<file path="src/rtl/disaster_sensor_scanner.sv">
// Four-channel acquisition front-end: scans one shared ADC over a req/ack handshake,
// scales/saturates each sample and publishes rain/seismic/wind/sea as one coherent frame.
module disaster_sensor_scanner #(
  parameter int unsigned ADC_W      = 10,
  parameter int unsigned SEIS_SHIFT = 5,
  parameter int unsigned SCAN_DIV   = 1000,
  parameter int unsigned TIMEOUT    = 255
) (
  input  logic             clk,
  input  logic             rst,
  input  logic             enable,
  input  logic             clr_err,
  output logic             adc_req,
  output logic [1:0]       adc_ch,
  input  logic             adc_ack,
  input  logic [ADC_W-1:0] adc_data,
  output logic [6:0]       rain,
  output logic [4:0]       seismic,
  output logic [6:0]       wind,
  output logic [6:0]       sea,
  output logic             frame_valid,
  output logic [7:0]       frame_count,
  output logic             timeout_err
);

  localparam int unsigned      TMR_W   = $clog2(SCAN_DIV);
  localparam int unsigned      WD_W    = $clog2(TIMEOUT + 1);
  localparam logic [TMR_W-1:0] TMR_MAX = TMR_W'(SCAN_DIV - 1);
  localparam logic [WD_W-1:0]  WD_MAX  = WD_W'(TIMEOUT - 1);

  typedef enum logic [1:0] {
    S_IDLE    = 2'd0,
    S_REQ     = 2'd1,
    S_RELEASE = 2'd2,
    S_PUBLISH = 2'd3
  } state_t;

  state_t           state_q, state_d;
  logic [TMR_W-1:0] timer_q, timer_d;
  logic             started_q, started_d;
  logic [WD_W-1:0]  wdog_q, wdog_d;
  logic             req_q, req_d;
  logic [1:0]       ch_q, ch_d;
  logic [6:0]       sh_rain_q, sh_rain_d, sh_wind_q, sh_wind_d, sh_sea_q, sh_sea_d;
  logic [4:0]       sh_seis_q, sh_seis_d;
  logic [6:0]       rain_q, rain_d, wind_q, wind_d, sea_q, sea_d;
  logic [4:0]       seis_q, seis_d;
  logic             fv_q, fv_d;
  logic [7:0]       cnt_q, cnt_d;
  logic             err_q, err_d;

  logic [ADC_W-1:0] seis_shift_c;
  logic [6:0]       lin_scaled_c;
  logic [4:0]       seis_scaled_c;
  logic             expired_c;
  logic             timeout_c;

  // Sample scaling into classifier ranges
  always_comb begin
    seis_shift_c  = adc_data >> SEIS_SHIFT;
    lin_scaled_c  = (adc_data > ADC_W'(127)) ? 7'd127 : adc_data[6:0];
    seis_scaled_c = (seis_shift_c > ADC_W'(31)) ? 5'd31 : seis_shift_c[4:0];
  end

  // Next-state and registered-output logic
  always_comb begin
    state_d   = state_q;
    timer_d   = (timer_q == TMR_MAX) ? timer_q : timer_q + TMR_W'(1);
    started_d = started_q;
    wdog_d    = wdog_q;
    req_d     = 1'b0;
    ch_d      = ch_q;
    sh_rain_d = sh_rain_q;
    sh_seis_d = sh_seis_q;
    sh_wind_d = sh_wind_q;
    sh_sea_d  = sh_sea_q;
    rain_d    = rain_q;
    seis_d    = seis_q;
    wind_d    = wind_q;
    sea_d     = sea_q;
    fv_d      = 1'b0;
    cnt_d     = cnt_q;
    timeout_c = 1'b0;
    // First frame after reset may start at once
    expired_c = !started_q || (timer_q == TMR_MAX);

    case (state_q)
      S_IDLE: begin
        if (enable && expired_c) begin
          state_d   = S_REQ;
          ch_d      = 2'd0;
          req_d     = 1'b1;
          timer_d   = '0;
          started_d = 1'b1;
          wdog_d    = '0;
        end
      end
      S_REQ: begin
        req_d = 1'b1;
        if (adc_ack) begin
          case (ch_q)
            2'd0:    sh_rain_d = lin_scaled_c;
            2'd1:    sh_seis_d = seis_scaled_c;
            2'd2:    sh_wind_d = lin_scaled_c;
            default: sh_sea_d  = lin_scaled_c;
          endcase
          state_d = S_RELEASE;
          req_d   = 1'b0;
          wdog_d  = '0;
        end else if (wdog_q == WD_MAX) begin
          // Dead channel reads full scale so the classifier errs toward alarm
          case (ch_q)
            2'd0:    sh_rain_d = 7'd127;
            2'd1:    sh_seis_d = 5'd31;
            2'd2:    sh_wind_d = 7'd127;
            default: sh_sea_d  = 7'd127;
          endcase
          timeout_c = 1'b1;
          state_d   = S_RELEASE;
          req_d     = 1'b0;
          wdog_d    = '0;
        end else begin
          wdog_d = wdog_q + WD_W'(1);
        end
      end
      S_RELEASE: begin
        if (!adc_ack) begin
          if (ch_q == 2'd3) begin
            state_d = S_PUBLISH;
            rain_d  = sh_rain_q;
            seis_d  = sh_seis_q;
            wind_d  = sh_wind_q;
            sea_d   = sh_sea_q;
            fv_d    = 1'b1;
            cnt_d   = cnt_q + 8'd1;
          end else begin
            state_d = S_REQ;
            ch_d    = ch_q + 2'd1;
            req_d   = 1'b1;
          end
        end
      end
      default: begin
        state_d = S_IDLE;
      end
    endcase

    err_d = timeout_c ? 1'b1 : (clr_err ? 1'b0 : err_q);
  end

  always_ff @(posedge clk or posedge rst) begin
    if (rst) begin
      state_q   <= S_IDLE;
      timer_q   <= '0;
      started_q <= 1'b0;
      wdog_q    <= '0;
      req_q     <= 1'b0;
      ch_q      <= 2'd0;
      sh_rain_q <= '0;
      sh_seis_q <= '0;
      sh_wind_q <= '0;
      sh_sea_q  <= '0;
      rain_q    <= '0;
      seis_q    <= '0;
      wind_q    <= '0;
      sea_q     <= '0;
      fv_q      <= 1'b0;
      cnt_q     <= '0;
      err_q     <= 1'b0;
    end else begin
      state_q   <= state_d;
      timer_q   <= timer_d;
      started_q <= started_d;
      wdog_q    <= wdog_d;
      req_q     <= req_d;
      ch_q      <= ch_d;
      sh_rain_q <= sh_rain_d;
      sh_seis_q <= sh_seis_d;
      sh_wind_q <= sh_wind_d;
      sh_sea_q  <= sh_sea_d;
      rain_q    <= rain_d;
      seis_q    <= seis_d;
      wind_q    <= wind_d;
      sea_q     <= sea_d;
      fv_q      <= fv_d;
      cnt_q     <= cnt_d;
      err_q     <= err_d;
    end
  end

  assign adc_req     = req_q;
  assign adc_ch      = ch_q;
  assign rain        = rain_q;
  assign seismic     = seis_q;
  assign wind        = wind_q;
  assign sea         = sea_q;
  assign frame_valid = fv_q;
  assign frame_count = cnt_q;
  assign timeout_err = err_q;

endmodule

</file>
<file path="config.mk">
export PLATFORM = asap7
export DESIGN_NAME = disaster_sensor_scanner
export DESIGN_NICKNAME = d
export VERILOG_FILES = /design/src/rtl/disaster_sensor_scanner.sv
export SDC_FILE = /design/constraint.sdc
export NUM_CORES = 1
export LEC_CHECK = 0
export BUFFER_PORTS_ARGS = -buffer_cell BUFx2_ASAP7_75t_R
export CORE_ASPECT_RATIO = 0.9
export CORE_UTILIZATION = 37
export CORNER = TC
export CTS_BUF_LIST = BUFx16f_ASAP7_75t_R
export DETAILED_ROUTE_END_ITERATION = 8
export PLACE_DENSITY = 0.68
export SETUP_SLACK_MARGIN = 15.0
export SLEW_MARGIN = 0
export SYNTH_ARGS = -nofsm -noshare
export SYNTH_HDL_FRONTEND = slang
export SYNTH_SLANG_ARGS = --single-unit
</file>
<file path="constraint.sdc">
# times in ps, capacitances in fF
create_clock -name clk -period 410 [get_ports clk]
set_input_delay 41 -clock clk [delete_from_list [all_inputs] [get_ports clk]]
set_output_delay 41 -clock clk [all_outputs]
set_load 1 [all_outputs]
</file>
==> out/results.ini, run 1 <==
[routing]
num_vias=3663
dr.pass1.iters=3
via_per_inst=6.00
drc=0
wirelength_um=981
ant_nets=0
drt_iter0_drc=122
wire_per_inst_um=1.61

[global_routing]
first_global_vias=3420
grt_max_degree=59
globalRoute.totalOverflow=0
grt_use_total_pct=5.91
grt_pass1_wl_um=1610

[place]
pre_cts_ws_ps=79.6
port_buffers=53
dp_hpwl_um=725
dp_cells=595
gp_congestion=0.544

[clock_network]
ctsHoldBuffers=0
clockBufferDepth=2
clkTransAtPathRegs_ps=11
clock-root-buffer=BUFx16f
cts_tree=built
clock-sinks=86
post_cts_resized=0
clock_latency_ps=48
post-cts-setup-buffers=0
htreeDepth=3
cts_buffers=9

[setup_path]
required_ps=438
cp_max_fo=12
endpoint_kind=register
cp-start-kind=register
cp-startpoint=wdog_q[5]$_DFFE_PP0P_
arrival_ps=364
r2r_start=wdog_q[5]$_DFFE_PP0P_
r2r-end=sh_seis_q[4]$_DFFE_PP0P_
r2r_slack_ps=74
worstSetupPathType=register to register
cp-endpoint=sh_seis_q[4]$_DFFE_PP0P_
r2r_cells=5

[die]
io_pins=54
dieArea_um2=214
die_y_um=14.0
core-area_um2=157
initial_utilization_pct=37.5
die_w_um=15.3
rows=44

[cells_and_area]
nets=533
diodes=0
drive_gt1_share_pct=32.0
final_cell_mix=86 x DFFASRHQNx1, 86 x TIEHIx1, 57 x NAND2x1, 57 x OA21x2, 56 x INVx1
fin_cells=610
area_growth_pct=21.2

[timing]
rsz0062_at_grt=false
hold_viol_final=0
finClkSkew_ps=4.39
fin_crit_sh_pct=81.9
max_slew_margin_pct=40.5
setup_tns_ps=0
clock.fmax_mhz=2980
slew_viol_final=0
setup_slack_ps=74.0
worst-slew-pin-transition_ps=190
min_period_ps=336
timing.hold.ws_ps=5.44
setup_viol=0

[yosys]
avgSynthCellArea_um2=0.154
synth_warnings=1
synth_top_cell_by_area=DFFASRHQNx1
synth_cells=382
synth_top_cell_area_share_pct=55.3
yosys.cell_types.count=31
ys_ff_latch=86
yosysSeqAreaShare_pct=55.3
synth_area_leaders=DFFASRHQNx1 55%, OA21x2 9.9%, NAND2x1 8.5%, INVx1 4.2%, OR2x2 2.7%
synth_area_um2=58.9

[power]
power_density_nw_per_um2=12300
leakage_nw=53.1
ir_drop_uv=3320

[run]
max_cap_viol_count=0

[status]
status=finished, final reports clean

[min_path]
hold_path.class=input port to register

[per-layer routing]
layer / share of wire, % / GRT usage (%) / routed length (um)
M3: 47 / 11.0 / 462
M5: 4.3 / 2.63 / 42
M4: 9.5 / 2.31 / 93
M6: 0 / 0 / 0
M7: 0 / 0 / 0
M2: 39 / 13.2 / 383
[power breakdown]
| part | switching (mW) | leakage (nW) | internal (mW) |
|---|---|---|---|
| Sequential | 0.0388 | 16.1 | 0.324 |
| Combinational | 0.131 | 32.0 | 0.134 |
| Clock | 0.0973 | 4.96 | 0.155 |
| Total | 0.267 | 53.1 | 0.612 |
[sequential cells by signal (all words and copies together) (netlist names), 2 cells and up]
register     flops
rain             7
adc_ch           2
sh_sea_q         7
frame_count      8
wdog_q           8
timer_q         10
sh_rain_q        7
sh_wind_q        7
state_q          2
sea              7
sh_seis_q        5
seismic          5
wind             7
[layout make-up]
type | instances | area (um^2)
fillers | 805 | 85.7
flip-flops and latches | 86 | 32.6
multi-input cells | 222 | 22.4
repair buffers | 56 | 4.24
tie cells | 86 | 3.76
clock buffers | 9 | 2.89
inverters | 57 | 2.57
well taps | 88 | 2.57
clock inverters | 6 | 0.379
[worst min path at each step]
stage | startpoint | to | slack, ps | cells after the start
floorplan | clr_err | timeout_err$_DFFE_PP0P_ | 36 | 1
CTS | clr_err | timeout_err$_DFFE_PP0P_ | 3 | 2
detailed placement | clr_err | timeout_err$_DFFE_PP0P_ | 56 | 2
finish | clr_err | timeout_err$_DFFE_PP0P_ | 5 | 2
global placement | clr_err | timeout_err$_DFFE_PP0P_ | 56 | 2
global route | clr_err | timeout_err$_DFFE_PP0P_ | 3 | 2
[critical path, cell delays in order, from the launching register on]
cell and delay (ps):
DFFASRHQNx1 74, OR4x1 44, OR5x1 68, AND4x1 59, NOR3x1 38, OA21x2 30
[cell usage after synthesis]
cell / count
AND2x2: 7
AND3x1: 9
AND4x1: 2
AND5x1: 2
AO211x2: 3
AO21x1: 10
AO221x1: 1
AOI21x1: 3
AOI22x1: 1
BUFx2: 12
BUFx3: 2
BUFx6f: 2
DFFASRHQNx1: 86
INVx1: 56
INVx3: 1
NAND2x1: 57
NOR2x1: 2
NOR3x1: 4
OA211x2: 3
OA21x2: 57
OAI21x1: 6
OAI22x1: 1
OR2x2: 18
OR3x1: 15
OR4x1: 8
OR4x2: 2
OR5x1: 4
TIEHIx1: 1
XNOR2x1: 2
XNOR2x2: 4
XOR2x2: 1
[per-stage QoR]
step | util, % | power [mW] | cell area (um^2)
final | 45.4 | 0.880 | 71.4
after floorplan | - | 0.567 | 62.7
after global routing | 45.4 | 0.910 | 71.4
after detailed placement | 43.4 | 0.634 | 68.2
after CTS | 45.4 | 0.887 | 71.4
after global placement | 43.4 | 0.631 | 68.2
[logic make-up (layout without fill, tap and decap cells)]
| family | after synthesis | after routing | share of synthesized area (%) |
|---|---|---|---|
| and+or+nand+nor | 130 | 130 | 20.4 |
| DFF | 86 | 86 | 55.3 |
| AOI/OAI and AO/OA | 85 | 85 | 15.7 |
| buffers and inverters | 73 | 128 | 6.56 |
| xor gates and xnor gates | 7 | 7 | 1.95 |
| other | 1 | 86 | 0.0742 |
No activity file was read; power rests on OpenSTA's default activity.
==> run 2, diff against run 1 <==
--- a/config.mk
+++ b/config.mk
@@ -11,7 +11,7 @@
 export CORNER = TC
 export CTS_BUF_LIST = BUFx16f_ASAP7_75t_R
 export DETAILED_ROUTE_END_ITERATION = 8
-export PLACE_DENSITY = 0.68
+export PLACE_DENSITY = 0.7
 export SETUP_SLACK_MARGIN = 15.0
 export SLEW_MARGIN = 0
 export SYNTH_ARGS = -nofsm -noshare
==> constraint.sdc (replaced) <==
# times in ps, capacitances in fF
create_clock -name clk -period 280 [get_ports clk]
set_input_delay 28 -clock clk [delete_from_list [all_inputs] [get_ports clk]]
set_output_delay 28 -clock clk [all_outputs]
set_load 1 [all_outputs]
==> run 2 against run 1 <==
Compared with the run above:
- the run now ends with setup timing unresolved
- clock skew shrank 0.55 ps
- via count grew 7.3%
- routed wire length grew 9.7%
- first-iteration DRC count grew 8.2%
- critical path depth is the same
- register-to-register slack lost 76 ps
- design area grew 5.8%
- fmax grew 19%
- clock power grew 47%
- power grew 51%
- hold slack lost 0.25 ps
==> out/results.ini, run 2 (same netlist as run 1, synthesis figures left out) <==
[clock_network]
clock-root-buffer=BUFx16f  ; unchanged
clock-sinks=86  ; unchanged
htreeDepth=3  ; unchanged
cts_buffers=9  ; unchanged
cts_tree=built  ; unchanged
clockBufferDepth=2  ; unchanged
clkTransAtPathRegs_ps=11  ; about the same
clock_latency_ps=47  ; was 48 ps

[routing]
ant_nets=0  ; unchanged
num_vias=3932  ; was 3,663
dr.pass1.iters=2  ; was 3
drc=0  ; unchanged
via_per_inst=6.05  ; was 6.00
drt_iter0_drc=132  ; was 122
wire_per_inst_um=1.66  ; was 1.61 um
wirelength_um=1080  ; was 981 um

[cells_and_area]
nFillCells=785  ; was 805
fin_cells=650  ; was 610
largest_register_ffs=10  ; unchanged
final_cell_mix=86 x DFFASRHQNx1, 86 x TIEHIx1, 57 x OA21x2, 56 x INVx1, 56 x NAND2x1  ; was 86 x DFFASRHQNx1, 86 x TIEHIx1, 57 x NAND2x1, 57 x OA21x2, 56 x INVx1
diodes=0  ; unchanged
drive_gt1_share_pct=37.4  ; was 32.0%
regMostFlops=timer_q  ; unchanged
area_growth_pct=28.2  ; was 21.2%
nets=572  ; was 533
fin_util_pct=48.1  ; was 45.4%

[setup_path]
max_stage_delay_ps=63  ; was 74 ps
required_ps=307  ; was 438 ps
worstSetupPathType=register to register  ; unchanged
cp-start-kind=register  ; unchanged
r2r_cells=5  ; unchanged
slowest_stage=DFFASRHQNx1  ; unchanged
cp_max_fo=14  ; was 12
endpoint_kind=register  ; unchanged
r2r_slack_ps=-2  ; was 74 ps
crit_chain=OR4x1 > OR5x2 > AO211x2 > NAND2x1 > OA21x2  ; was OR4x1 > OR5x1 > AND4x1 > NOR3x1 > OA21x2
arrival_ps=309  ; was 364 ps

[global_routing]
gr-usage-m2_pct=14.5  ; was 13.2%
grtUsagem4_pct=2.12  ; was 2.31%
grt_most_used_layer=M2  ; unchanged
grt_use_total_pct=6.26  ; was 5.91%
first_global_vias=3696  ; was 3,420
globalRoute.totalOverflow=0  ; unchanged
grt_pass1_wl_um=1730  ; was 1610 um
m3_usage_pct=12.1  ; was 11.0%
grt_max_degree=47  ; was 59

[place]
port_buffers=53  ; unchanged
dp_hpwl_um=772  ; was 725 um
gp_congestion=0.534  ; was 0.544
dp_cells=620  ; was 595

[timing]
hold_viol_final=0  ; unchanged
worst-slew-pin-transition_ps=80.6  ; was 190 ps
setup_viol=8  ; was 0
fin_crit_sh_pct=101  ; was 81.9%
setup_slack_ps=-1.68  ; was 74.0 ps
finClkSkew_ps=3.84  ; was 4.39 ps
rsz0062_at_grt=true  ; was false
max_slew_margin_pct=74.8  ; was 40.5%
min_period_ps=282  ; was 336 ps
slew_viol_final=0  ; unchanged
clock.fmax_mhz=3550  ; was 2980 MHz

[die]
initial_utilization_pct=37.5  ; unchanged
die_w_um=15.3  ; unchanged
die_y_um=14.0  ; unchanged
rows=44  ; unchanged
core-area_um2=157  ; unchanged
io_pins=54  ; unchanged
dieArea_um2=214  ; unchanged

[status]
violations=setup timing
status=complete, but fails checks  ; was finished, final reports clean

[power]
ir_drop_uv=5060  ; was 3320 uV
leakage_nw=60.9  ; was 53.1 nW
power_density_nw_per_um2=17600  ; was 12,300 nW/um^2

[run]
max_cap_viol_count=0  ; unchanged

[min_path]
hold_path.class=input port to register  ; unchanged
hold_depth=3  ; was 2

-- run 2: path summary, 6_finish.rpt --
path / end / from
worst max-delay path: sh_rain_q[5]$_DFFE_PP0P_ / wdog_q[4]$_DFFE_PP0P_
worst min-delay path: timeout_err$_DFFE_PP0P_ / clr_err
worst max register to register: sh_rain_q[5]$_DFFE_PP0P_ / wdog_q[4]$_DFFE_PP0P_
worst min register to register: started_q$_DFFE_PP0P_ / started_q$_DFFE_PP0P_
max in group asynchronous: frame_count[4]$_DFFE_PP0P_ / rst
min in group asynchronous: sh_wind_q[2]$_DFFE_PP0P_ / rst
-- run 2: layout make-up --
cell class	instances	area, um^2	area share [%]
sequential	86	32.6	43.1
multi-input combinational	224	23.1	30.5
timing repair buffer	93	7.68	10.2
tie	86	3.76	4.98
clock buffer	9	2.89	3.82
inverter	57	2.57	3.40
tap	88	2.57	3.40
clock inverter	7	0.423	0.560
-- run 2: per-stage QoR --
stage	hold WS, ps	setup WS [ps]	area (um^2)	TNS (ps)	power, mW
after global routing	5.08	-5.42	75.6	-69.8	1.38
after detailed placement	40.5	2.52	70.6	0	0.956
final	5.19	-1.68	75.6	-5.96	1.33
after CTS	3.37	-0.724	74.5	-1.11	1.33
after global placement	40.2	6.55	70.6	0	0.952
after floorplan	22.7	-24.2	63.2	-97.1	0.838
-- run 2: per-layer routing --
| layer | share of wire (%) | wire length, um |
|---|---|---|
| M2 | 39 | 425 |
| M3 | 49 | 532 |
| M4 | 8.0 | 86 |
| M5 | 2.9 | 31 |
| M6 | 0 | 0 |
| M7 | 0 | 0 |
-- run 2: timing repair --
action | in CTS | in global routing
setup buffers | 5 | 5
hold endpoints to repair | 16 | 0
endpoints found under the setup margin | 44 | 56
cloned | 0 | 2
gates resized for setup | 1 | 5
hold buffers | 2 | 0
pin swaps | 6 | 9
-- run 2: critical path, delay by kind of cell, from the launching register on --
kind	cells	cell delay, ps
DFF	1	63
AOI/OAI and AO/OA	2	74
and+or+nand+nor	3	121
-- run 2: power breakdown --
part | internal, mW | switching (mW)
logic | 0.223 | 0.217
clock network | 0.227 | 0.144
registers | 0.474 | 0.0475
total | 0.923 | 0.409
